## src/rtl/bcd_serial_subtractor.sv

```systemverilog
// bcd_serial_subtractor: digit-serial BCD A - B via 9's-complement add, decoded to sign-magnitude
//
// Ports:
//   clk    rising-edge clock
//   rst_n  asynchronous active-low reset
//   start  request, sampled only in IDLE
//   A, B   packed BCD minuend / subtrahend, digit 0 in bits [3:0]
//   bin    borrow in (only when BCD_SUB_BORROW_IN_EN is defined)
//   busy   high while in SUB or FIX
//   done   one-cycle pulse when diff/neg are valid
//   diff   magnitude of A - B (packed BCD)
//   neg    1 when A - B < 0 (never for a zero magnitude)
//   err    1 when any captured digit of A or B exceeds 9
//
// Optional feature macro: BCD_SUB_BORROW_IN_EN (adds the bin port, result = A - B - bin).
module bcd_serial_subtractor #(
    parameter int DIGITS = 4
) (
    input  logic                clk,
    input  logic                rst_n,
    input  logic                start,
    input  logic [4*DIGITS-1:0] A,
    input  logic [4*DIGITS-1:0] B,
`ifdef BCD_SUB_BORROW_IN_EN
    input  logic                bin,
`endif
    output logic                busy,
    output logic                done,
    output logic [4*DIGITS-1:0] diff,
    output logic                neg,
    output logic                err
);
    localparam int W  = 4 * DIGITS;
    localparam int CW = (DIGITS > 1) ? $clog2(DIGITS) : 1;

    typedef enum logic [1:0] {IDLE, SUB, FIX, DONE} state_t;

    state_t          state, nxt;
    logic [W-1:0]    a_r, b_r, sum_r, res_r;
    logic [CW-1:0]   cnt;
    logic            carry, cout, inc, bin_r, bin_in, bad, last;
    logic [4:0]      s, f_base, t;
    logic            s_gt, t_gt;
    logic [3:0]      s_dig, t_dig;

`ifdef BCD_SUB_BORROW_IN_EN
    assign bin_in = bin;
`else
    assign bin_in = 1'b0;
`endif

    assign last = cnt == CW'(DIGITS - 1);

    always_comb begin
        bad = 1'b0;
        for (int i = 0; i < DIGITS; i++)
            if (A[4*i +: 4] > 4'd9 || B[4*i +: 4] > 4'd9) bad = 1'b1;
    end

    // SUB digit: A_i + (9 - B_i) + carry, decimal-adjusted
    assign s     = {1'b0, a_r[3:0]} + (5'd9 - {1'b0, b_r[3:0]}) + {4'd0, carry};
    assign s_gt  = s > 5'd9;
    assign s_dig = s_gt ? 4'(s - 5'd10) : s[3:0];

    // FIX digit: end-around increment (cout=1) or recomplement plus borrow (cout=0)
    assign f_base = cout ? {1'b0, sum_r[3:0]} : 5'd9 - {1'b0, sum_r[3:0]};
    assign t      = f_base + {4'd0, inc};
    assign t_gt   = t > 5'd9;
    assign t_dig  = t_gt ? 4'(t - 5'd10) : t[3:0];

    always_ff @(posedge clk or negedge rst_n)
        if (!rst_n) state <= IDLE;
        else        state <= nxt;

    always_comb begin
        nxt = state;
        case (state)
            IDLE:    nxt = start ? SUB : IDLE;
            SUB:     nxt = last ? FIX : SUB;
            FIX:     nxt = last ? DONE : FIX;
            default: nxt = IDLE;
        endcase
    end

    always_comb busy = state == SUB || state == FIX;

    always_ff @(posedge clk or negedge rst_n) begin
        if (!rst_n) begin
            a_r   <= '0;
            b_r   <= '0;
            sum_r <= '0;
            res_r <= '0;
            cnt   <= '0;
            carry <= 1'b0;
            cout  <= 1'b0;
            inc   <= 1'b0;
            bin_r <= 1'b0;
            done  <= 1'b0;
            diff  <= '0;
            neg   <= 1'b0;
            err   <= 1'b0;
        end else begin
            done <= 1'b0;
            case (state)
                IDLE: if (start) begin
                    a_r   <= A;
                    b_r   <= B;
                    bin_r <= bin_in;
                    // Plain 9's-complement add; the +1 arrives as the end-around carry in FIX
                    carry <= 1'b0;
                    cnt   <= '0;
                    err   <= bad;
                end
                SUB: begin
                    a_r   <= a_r >> 4;
                    b_r   <= b_r >> 4;
                    sum_r <= (sum_r >> 4) | (W'(s_dig) << (W - 4));
                    carry <= s_gt;
                    cnt   <= last ? '0 : cnt + 1'b1;
                    if (last) begin
                        cout <= s_gt;
                        inc  <= s_gt ? ~bin_r : bin_r;
                    end
                end
                FIX: begin
                    sum_r <= sum_r >> 4;
                    res_r <= (res_r >> 4) | (W'(t_dig) << (W - 4));
                    inc   <= t_gt;
                    cnt   <= last ? '0 : cnt + 1'b1;
                end
                default: begin
                    // Result is registered on leaving DONE so done appears after edge 2*DIGITS+1
                    done <= 1'b1;
                    diff <= err ? '0 : res_r;
                    neg  <= !err && !cout && |res_r;
                end
            endcase
        end
    end
endmodule

```

## config.mk

```make
export PLATFORM = ihp-sg13g2
export DESIGN_NAME = bcd_serial_subtractor
export DESIGN_NICKNAME = d
export VERILOG_FILES = /design/src/rtl/bcd_serial_subtractor.sv
export SDC_FILE = /design/constraint.sdc
export NUM_CORES = 1
export LEC_CHECK = 0
export BUFFER_PORTS_ARGS = -buffer_cell sg13g2_buf_2
export CORE_MARGIN = 22
export CORE_UTILIZATION = 37
export DETAILED_ROUTE_END_ITERATION = 16
export GPL_TIMING_DRIVEN = 0
export SYNTH_ARGS = -nofsm -noshare
export SYNTH_HDL_FRONTEND = slang
export SYNTH_SLANG_ARGS = --single-unit
```

## constraint.sdc

```tcl
create_clock -name clk -period 2.45 [get_ports clk]
set_clock_uncertainty 0.05 [all_clocks]
set_input_delay 0.49 -clock clk [delete_from_list [all_inputs] [get_ports clk]]
set_output_delay 0.49 -clock clk [all_outputs]
set_load 0.03 [all_outputs]
```

# Word level (Yosys, flattened, before mapping)
# Cells that the tools add are included.
[classes]
add_sub_neg = 8
bitwise_logic = 2
magnitude_cmp = 10
n_reduce_logical = 21
mux = 26
eq_ne = 5
[op_table]
columns = ["cell", "count"]
rows = [
  ["one-hot mux 16 bit (2 select lines)", 3],
  ["2-to-1 mux 16 bit", 3],
  ["> comparator 4 bit (second input constant)", 8],
  ["bitwise OR 12 x 16 -> 16 bit", 2],
  ["OR reduction 16 bit", 1],
  ["adder 5 x 1 -> 5 bit", 2],
  ["> comparator 5 x 4 -> 1 bit (second input constant)", 2],
  ["2-to-1 mux 1 bit", 10],
  ["AND reduction 2 bit", 5],
  ["subtractor 4 x 4 -> 5 bit (first input constant)", 2],
  ["2-to-1 mux 4 bit", 2],
  ["subtractor 4 bit (second input constant)", 2],
  ["2-to-1 mux 2 bit", 3],
  ["one-hot mux 2 bit (3 select lines)", 1],
  ["nonzero test 2 bit", 3],
  ["adder 4 x 5 -> 5 bit", 1],
  ["logical OR 1 bit", 5],
  ["2-to-1 mux 5 bit", 1],
  ["== test 2 bit (second input constant)", 2],
  ["!= test 2 bit (second input constant)", 2],
  ["one-hot mux 1 bit (2 select lines)", 2],
  ["one-hot mux 2 bit (2 select lines)", 1],
  ["OR reduction 3 bit", 1],
  ["adder 2 x 1 -> 2 bit (second input constant)", 1],
  ["other kinds (5)", 7],
]
[word_totals]
in_bits = 35
regBits = 90
wordCells = 85
out_inout_bits = 20

# Logic depth before layout (Yosys ltp)
# Gate-level depths: netlist of the first run.
[logic_depth]
depth_word = 7
mapped_depth = 10
mapped_depth_nobuf = 8

# Worst setup path after synthesis of the first run
# No wires, ideal clock.
[synth_path]
path_type = "flip-flop to output port"
startpoint = "register state[1]"
endpoint = "output port busy"
path_slack_ns = 0.781
path_buffers = 4
arrival_time_ns = 1.129
t_required_ns = 1.910
stages_incl_launch_ff = 9
path_cell_list = "dfrbpq_1 -> buf_1 -> inv_1 -> nand2_1 -> buf_1 -> and2_1 -> buf_1 -> buf_1 -> inv_1"
[synth_via]
elab_chain_cells = 2
word_cells_on_any_way = 3
classes_between = "eq/ne (2); reduce/logical (1)"
[synth_lines]
columns = ["item", "line_no", "rtl"]
rows = [
  ["start: declaration", "38", "state_t state, nxt;"],
  ["start signal: assignment", "73", "else state <= nxt;"],
  ["== test 2 x 1 -> 1 bit / == test 2 bit (equally long branches)", "85", "always_comb busy = state == SUB || state == FIX;"],
  ["logical OR 1 bit *", "85", ""],
  ["end: declaration", "27", "output logic busy,"],
]
# Every way passes the cells marked *; elsewhere a longest branch is shown, timed or not.

# Final worst setup path of the first run
# Ends and elaborated chain as after synthesis.

==> results of run 1 <==
stage by stage:
| stage | power [uW] | hold slack, ps | setup slack [ps] | utilization | instance area, um2 |
|---|---|---|---|---|---|
| floorplan | 4700 | 212 | 781 | - | 8180 |
| global placement | 5190 | 222 | 514 | 0.397 | 8670 |
| detailed placement | 5360 | 225 | 379 | 0.410 | 8950 |
| CTS | 6810 | 235 | 53.7 | 0.445 | 9740 |
| global route | 7160 | 253 | 20.8 | 0.445 | 9740 |
| finish | 6780 | 230 | 151 | 0.445 | 9740 |
Yosys cell counts:
master | number | area [um2]
and3_1 | 1 | 12.7
nor2_2 | 1 | 10.9
nor2_1 | 19 | 138
or2_1 | 3 | 27.2
buf_8 | 2 | 47.2
nor4_1 | 7 | 76.2
a21o_1 | 4 | 50.8
inv_1 | 23 | 125
a21oi_1 | 35 | 318
a22oi_1 | 17 | 184
or3_1 | 1 | 12.7
buf_4 | 1 | 14.5
nand3b_1 | 2 | 25.4
buf_2 | 1 | 9.07
nand2_1 | 69 | 501
nor2b_1 | 8 | 72.6
and2_1 | 26 | 236
or4_1 | 1 | 14.5
o21ai_1 | 62 | 562
nand2_2 | 2 | 21.8
nand3_1 | 9 | 81.6
a21oi_2 | 1 | 14.5
buf_1 | 34 | 247
nand2b_1 | 6 | 54.4
xnor2_1 | 7 | 102
mux2_1 | 33 | 599
xor2_1 | 3 | 43.5
nor3_1 | 2 | 18.1
dfrbpq_1 | 90 | 4410
nand4_1 | 6 | 65.3
a221oi_1 | 5 | 72.6
and4_1 | 1 | 14.5
worst max-delay path, cell delays in order, from the launching register on:
cell and delay (ps):
dfrbpq_1 170, buf_1 120, inv_1 110, nand2_1 60
buf_1 80, buf_1 180, and2_1 130, buf_1 160
buf_1 140, buf_2 150, inv_1 50, buf_2 110
per-layer routing:
layer | global-route usage | routed length, um
Metal2 | 0.152 | 8440
Metal3 | 0.0932 | 7130
Metal4 | 0.00256 | 401
Metal5 | 0 | 6
state kept, by name, indices dropped and copies added, names as in the netlist:
register and flops:
cnt 2, done 1, err 1, state 2, inc 1, res_r 16
b_r 16, carry 1, a_r 16, neg 1, sum_r 16, diff 16
cout 1
power by group:
group / internal (uW) / switching (uW)
combinational: 973 / 1250
sequential: 2880 / 239
clock: 984 / 449
worst max-delay path by stage:
stage | cells past startpoint | to | from | slack [ps]
floorplan | 8 | busy | state[1] | 780
global placement | 1 | diff[3] | rst_n | 510
detailed placement | 11 | busy | state[1] | 380
CTS | 11 | busy | state[1] | 50
global route | 11 | busy | state[1] | 20
finish | 11 | busy | state[1] | 150
area by class of cell:
| cell class | instances | area, um2 | area share |
|---|---|---|---|
| clock inverters | 6 | 32.7 | 0.00335 |
| repair buffers | 93 | 775 | 0.0796 |
| plain buffers | 38 | 318 | 0.0326 |
| multi-input cells | 331 | 3330 | 0.342 |
| flip-flops and latches | 90 | 4410 | 0.453 |
| inverters | 23 | 125 | 0.0129 |
| clock buffers | 17 | 749 | 0.0770 |
logic make-up after synthesis:
group / count (synthesis)
AND/OR/NAND/NOR: 164
AO/OA/AOI/OAI: 124
flip-flops: 90
buffers and inverters: 61
multiplexers: 33
XOR/XNOR: 10
repair_timing:
| item | 4_1_cts | 5_1_grt |
|---|---|---|
| hold buffers | 0 | 0 |
| endpoints found under the setup margin | 0 | 1 |
| resized for setup | 0 | 1 |
| setup buffers | 0 | 0 |
==> flow_metrics.tcl, run 1 <==
set metrics [dict create \
    synthSimpleGateAreaFrac 0.169 \
    die_width_um 193 \
    cts_buffers 17 \
    avgSynthCellArea_um2 17.0 \
    tns_ps 0 \
    port_buffers 54 \
    place_inst 575 \
    wl_per_cell_um 26.7 \
    hpwl_um 12500 \
    criticalPathCategory "reg2out" \
    antenna_found_initial 0 \
    initial_core_util 0.374 \
    routed_wl_um 16000 \
    power_density_nw_per_um2 696 \
    clock_latency_ps 290 \
    hold_path_depth 2 \
    rows 39 \
    grt-ovfl-total 0 \
    p_leak_uw 0.816 \
    clock.fmax_ghz 0.435 \
    grt_max_degree 17 \
    reg2reg_to "inc" \
    fin_crit_sh 0.938 \
    grt_pass1_wl_um 25400 \
    arrival_ps 1760 \
    peakVddDrop_mv 5.04 \
    die_h_um 193 \
    clock_path_buffers 2 \
    syn_area_um2 8180 \
    htreeDepth 4 \
    vias 3773 \
    viasPerCell 6.31 \
    cts_tree "done" \
    area_growth_pct 19.0 \
    final_cells 598 \
    relSlewSlack 0.872 \
    r2r_start "b_r[1]" \
    synth-seq-cells 90 \
    fillCellCount 1304 \
    crit_required_ps 1910 \
    drive_above_1_share 0.134 \
    r2r_cells 10 \
    antenna_cells 0 \
    drc 0 \
    firstDrtPassIters 4 \
    synth_nets 517 \
    cts_sinks 90 \
    synthMuxAreaShare 0.0732 \
    io_pins 55 \
    dieArea_um2 37100 \
    critPathMaxFanout 8 \
    rsz0062_at_grt "no" \
    nets 629 \
    root_buffer "buf_8" \
    min_from "sum_r[13]" \
    tap_cells 0 \
    crit_path_start_kind "register" \
    maxSlewViolCount 0 \
    synth-compound-area-share 0.147 \
    final_cell_mix "dfrbpq_1, buf_1, nand2_1, o21ai_1, buf_2" \
    track_usage 0.0602 \
    gp_congestion 0.538 \
    min_to "sum_r[13]" \
    final_common_cell "dfrbpq_1" \
    synth_xor_area_frac 0.0177 \
    fin_crit_ps 2300 \
    violations "fanout limit" \
    yosysWarnings 1 \
    outcome "complete, but fails checks" \
    worst_hold_path_type "reg2reg" \
    synth_comb_area_leader "simple AND/OR/NAND/NOR gates" \
    seq_area_frac_synth 0.539 \
    synthDistinctLibCells 32 \
    worst-r2r-setup-slack_ps 530 \
    hold_viol 0 \
    core_area_um2 21900 \
    grt_pass1_vias 3885 \
    setup_violations 0 \
    syn_inst 482 \
    cts.clk_slew.worst_paths_ps 30 \
    ant_nets 0 \
    drv_fanout 1 \
    endpoint_kind "output pin" \
    worst_slew_pin_slew_ps 322 \
    maxCapViolCount 0 \
    drt-initial-drc-count 198 \
]
Power figures use the tool's default switching activity.
==> run 2, diff against run 1 <==
--- a/config.mk
+++ b/config.mk
@@ -5,11 +5,12 @@
 export SDC_FILE = /design/constraint.sdc
 export NUM_CORES = 1
 export LEC_CHECK = 0
-export BUFFER_PORTS_ARGS = -buffer_cell sg13g2_buf_2
 export CORE_MARGIN = 22
-export CORE_UTILIZATION = 37
+export CORE_UTILIZATION = 56
 export DETAILED_ROUTE_END_ITERATION = 16
+export DONT_BUFFER_PORTS = 1
 export GPL_TIMING_DRIVEN = 0
+export PLACE_DENSITY = 0.75
 export SYNTH_ARGS = -nofsm -noshare
 export SYNTH_HDL_FRONTEND = slang
 export SYNTH_SLANG_ARGS = --single-unit
==> run 2 against run 1 <==
The run still ends with fanout limit unresolved. Clock-buffer cell count unchanged. First-iteration DRC count rose by 8.6%. Critical path depth is 1 lower. Die area decreased by 27%. Core utilization grew 18 points. Cell area is 9.8% lower. Routed wire length down 10%. Maximum frequency up 1.5%. Global-route usage is 1.4 points higher. Power decreased by 10%. Critical path type unchanged. Largest cell class unchanged. Largest power group unchanged.
==> flow_metrics.tcl, run 2 (synthesis gave the netlist of run 1 again) <==
set metrics [dict create \
    outcome "complete, but fails checks" \
    violations "fanout limit" \
    cts.clk_slew.worst_paths_ps 40 \
    rsz0062_at_grt "no" \
    power.share.clock 0.144 \
    ant_nets 0 \
    drive_above_1_share 0.0510 \
    grt_pass1_wl_um 22800 \
    tap_cells 0 \
    maxCapViolCount 0 \
    core_area_um2 14100 \
    worst-r2r-setup-slack_ps 620 \
    arrival_ps 1720 \
    io_pins 55 \
    grt.busiest_layer "Metal2" \
    grt_pass1_vias 3495 \
    register_area_um2 4410 \
    drc 0 \
    vias 3485 \
    nets 560 \
    final_common_cell "dfrbpq_1" \
    relSlewSlack 0.881 \
    internal_power_uw 4270 \
    cts_sinks 90 \
    endpoint_kind "output pin" \
    peakVddDrop_mv 10.3 \
    fin_crit_ps 2260 \
    final_cell_mix "dfrbpq_1, nand2_1, o21ai_1, buf_1, a21oi_1" \
    port_buffers 0 \
    fillCellCount 712 \
    drv_fanout 1 \
    area_growth_pct 7.36 \
    antenna_found_initial 0 \
    power.switching_uw 1800 \
    maxSlewViolCount 0 \
    setup_violations 0 \
    die_width_um 165 \
    worst_hold_path_type "in2async" \
    gr-usage-metal4 0 \
    hold_viol 0 \
    pwr-share-seq 0.533 \
    worst_slew_pin_slew_ps 299 \
    switching_share 0.296 \
    cts_buffers 17 \
    crit_path_start_kind "register" \
    critPathMaxFanout 8 \
    wl_per_cell_um 27.2 \
    antenna_cells 0 \
    track_usage 0.0747 \
    grt_max_degree 91 \
    routed_wl_um 14400 \
    clock.fmax_ghz 0.442 \
    multi_input_area_um2 3330 \
    gp_congestion 0.539 \
    htreeDepth 4 \
    use_metal3 0.115 \
    grt_use_metal2 0.193 \
    criticalPathCategory "reg2out" \
    viasPerCell 6.59 \
    clock_path_buffers 2 \
    drt-initial-drc-count 215 \
    tns_ps 0 \
    root_buffer "buf_4" \
    hold_buffers 0 \
    hpwl_um 10700 \
    grt-ovfl-total 0 \
    initial_core_util 0.579 \
    p_leak_uw 0.384 \
    die_h_um 165 \
    power_density_nw_per_um2 691 \
    finish.utilization 0.622 \
    rows 31 \
    stdcell_area_um2 8780 \
    power_frac_comb 0.324 \
    fin_crit_sh 0.924 \
    dieArea_um2 27200 \
    clock_latency_ps 340 \
    firstDrtPassIters 4 \
    place_area_um2 8360 \
    crit_required_ps 1910 \
    cts_tree "done" \
]
## run 2: cell count changes in the layout (fill, tap and decap cells not counted), sizes merged
cell  before  now
buf      148   79
## run 2: through the flow
stage               instances  hold slack, ps  total power, uW  worst slack [ps]
floorplan                 482             212             4700               781
global placement          482             221             5050               526
detailed placement        506             226             5220               376
CTS                       529             212             6090              4.96
global route              529             198             6420              8.84
finish                    529             203             6070               185
## run 2: routing by layer
layer / wire length [um] / part of all wire / vias to the layer above
Metal4: 303 / 0.021 / 0
Metal2: 7730 / 0.54 / 1597
Metal5: 0 / 0 / -
Metal1: - / - / 1818
Metal3: 6340 / 0.44 / 70
## run 2: layout make-up
cell class	count	share of cell area
sequential	90	0.502
multi-input combinational	331	0.379
clock buffer	17	0.0446
buffer	38	0.0361
timing repair buffer	24	0.0200
inverter	23	0.0145
clock inverter	6	0.00372
## run 2: power groups by stage
stage          logic, uW  registers, uW  clock network, uW
6_report            1970           3240                872
5_1_grt             2200           3290                933
4_1_cts             1960           3250                885
3_5_place_dp        1950           3270                  0
3_3_place_gp        1800           3250                  0
2_1_floorplan       1530           3170                  0
## run 2: timing repair
item                                    in CTS  in global routing
gates resized for setup                      0                  2
setup buffers                                0                  0
endpoints found under the setup margin       0                  1
endpoints found under the hold margin        0                  0
## run 2: final timing paths
path	cells past startpoint	endpoint	from
setup / recovery	10	busy	state[1]
hold / removal	0	a_r[11]	rst_n
setup reg to reg	10	inc	b_r[1]
hold reg to reg	2	sum_r[13]	sum_r[13]
max in group asynchronous	0	sum_r[3]	rst_n
min in group clk	2	a_r[14]	A[14]
## run 2: worst max-delay path, cell delays in order, from the launching register on
cell and delay, ps:
dfrbpq_1 180, buf_1 110, inv_1 110, nand2_1 60, buf_1 90, buf_1 170
and2_1 130, buf_1 150, buf_1 140, buf_2 160, inv_2 100
==> run 3, diff against run 2 <==
--- a/config.mk
+++ b/config.mk
@@ -5,12 +5,12 @@
 export SDC_FILE = /design/constraint.sdc
 export NUM_CORES = 1
 export LEC_CHECK = 0
+export BUFFER_PORTS_ARGS = -buffer_cell sg13g2_buf_2
 export CORE_MARGIN = 22
 export CORE_UTILIZATION = 56
 export DETAILED_ROUTE_END_ITERATION = 16
-export DONT_BUFFER_PORTS = 1
 export GPL_TIMING_DRIVEN = 0
-export PLACE_DENSITY = 0.75
+export PLACE_DENSITY = 0.79
 export SYNTH_ARGS = -nofsm -noshare
 export SYNTH_HDL_FRONTEND = slang
 export SYNTH_SLANG_ARGS = --single-unit
==> run 3 against run 2 <==
The run still ends with fanout limit unresolved. Largest cell class unchanged. Critical path depth is 1 higher. Power up 2.4%. Die area unchanged.
==> flow_metrics.tcl, run 3 (synthesis gave the netlist of run 1 again) <==
set metrics [dict create \
    fillCellCount 687 \
    finish.utilization 0.664 \
    gp_congestion 0.557 \
    setup_violations 0 \
    final_cells 597 \
    crit_required_ps 1910 \
    wl_metal3_um 6710 \
    routed_wl_um 15600 \
    tns_ps 0 \
    cts_sinks 90 \
    track_usage 0.0817 \
    clock_path_buffers 2 \
    die_width_um 165 \
    worst_slew_pin_slew_ps 362 \
    antenna_found_initial 0 \
    final_cell_mix "dfrbpq_1, buf_1, nand2_1, o21ai_1, buf_2" \
    hpwl_um 12300 \
    drc 0 \
    die_h_um 165 \
    port_buffers 54 \
    r2r_cells 10 \
    grt_pass1_wl_um 25100 \
    rsz0062_at_grt "no" \
    cts.clk_slew.worst_paths_ps 40 \
    firstDrtPassIters 4 \
    htreeDepth 4 \
    drt-initial-drc-count 248 \
    tap_cells 0 \
    viasPerCell 6.41 \
    clock_latency_ps 340 \
    maxSlewViolCount 0 \
    dr_wl_metal4_um 735 \
    grt_pass1_vias 3886 \
    ant_nets 0 \
    crit_path_start_kind "register" \
    outcome "complete, but fails checks" \
    hold_path_depth 2 \
    final_common_cell "dfrbpq_1" \
    violations "fanout limit" \
    routed.top_layer "Metal4" \
    critPathMaxFanout 8 \
    drive_above_1_share 0.136 \
    place_inst 574 \
    grt_max_degree 17 \
    vias 3828 \
    min_from "diff[12]" \
    cts_buffers 17 \
    reg2reg_to "sum_r[14]" \
    wl_per_cell_um 26.2 \
    root_buffer "buf_4" \
    worst-r2r-setup-slack_ps 560 \
    criticalPathCategory "reg2out" \
    r2r_start "b_r[1]" \
    cts_tree "done" \
    worst_hold_path_type "reg2reg" \
    antenna_cells 0 \
    drv_fanout 1 \
    dieArea_um2 27200 \
    fin_crit_sh 0.919 \
    rows 31 \
    min_to "diff[12]" \
    area_growth_pct 14.6 \
    hold_viol 0 \
    clock.fmax_ghz 0.444 \
    fin_crit_ps 2250 \
    grt-ovfl-total 0 \
    io_pins 55 \
    peakVddDrop_mv 7.72 \
    arrival_ps 1710 \
    nets 628 \
    core_area_um2 14100 \
    p_leak_uw 0.356 \
    endpoint_kind "output pin" \
    wl_metal2_um 8170 \
    power_density_nw_per_um2 663 \
    initial_core_util 0.579 \
    power_uw 6220 \
    relSlewSlack 0.856 \
    maxCapViolCount 0 \
]
## run 3: changes by cell type in the layout (fill, tap and decap cells not counted), sizes merged
cell / delta
buf: +68
## run 3: worst max-delay path: stages, from the launching register on
cell and delay [ps]:
dfrbpq_1 180, buf_1 110, inv_1 110, nand2_1 60, buf_1 80, buf_2 130, and2_1 100, buf_1 150
buf_1 140, buf_2 150, inv_1 50, buf_2 110
## run 3: how the worst max path moves through the flow
stage                         from  endpoint  cells past startpoint
after detailed placement  state[1]      busy                     11
after CTS                 state[1]      busy                     11
after floorplan           state[1]      busy                      8
after global routing      state[1]      busy                     11
after global placement       rst_n   diff[3]                      1
final                     state[1]      busy                     11
## run 3: through the flow
| step | setup WS, ps | instance area [um2] | hold WS, ps |
|---|---|---|---|
| after floorplan | 781 | 8180 | 212 |
| after global placement | 572 | 8670 | 221 |
| after detailed placement | 399 | 8950 | 225 |
| after CTS | 32.9 | 9370 | 235 |
| after global routing | 47.2 | 9380 | 249 |
| final | 198 | 9380 | 234 |
## run 3: per-layer routing
| metal | GRT usage | up-vias |
|---|---|---|
| Metal1 | - | 1952 |
| Metal2 | 0.216 | 1723 |
| Metal3 | 0.122 | 153 |
| Metal4 | 0 | 0 |
| Metal5 | 0 | - |
## run 3: final cells by class
cell class / count / area, um2 / share of cell area
multi-input combinational: 331 / 3330 / 0.355
clock inverter: 6 / 32.7 / 0.00348
buffer: 38 / 318 / 0.0339
sequential: 90 / 4410 / 0.470
timing repair buffer: 92 / 769 / 0.0821
clock buffer: 17 / 392 / 0.0418
inverter: 23 / 125 / 0.0134
## run 3: where the power goes
group | internal (uW) | switching [uW]
Combinational | 975 | 1250
Clock | 500 | 368
Sequential | 2880 | 244
Total | 4350 | 1870
## run 3: repair_timing
| action | in CTS | in global routing |
|---|---|---|
| setup endpoints to repair | 0 | 1 |
| setup buffers | 0 | 0 |
| gates resized for setup | 0 | 2 |
| hold buffers | 0 | 0 |
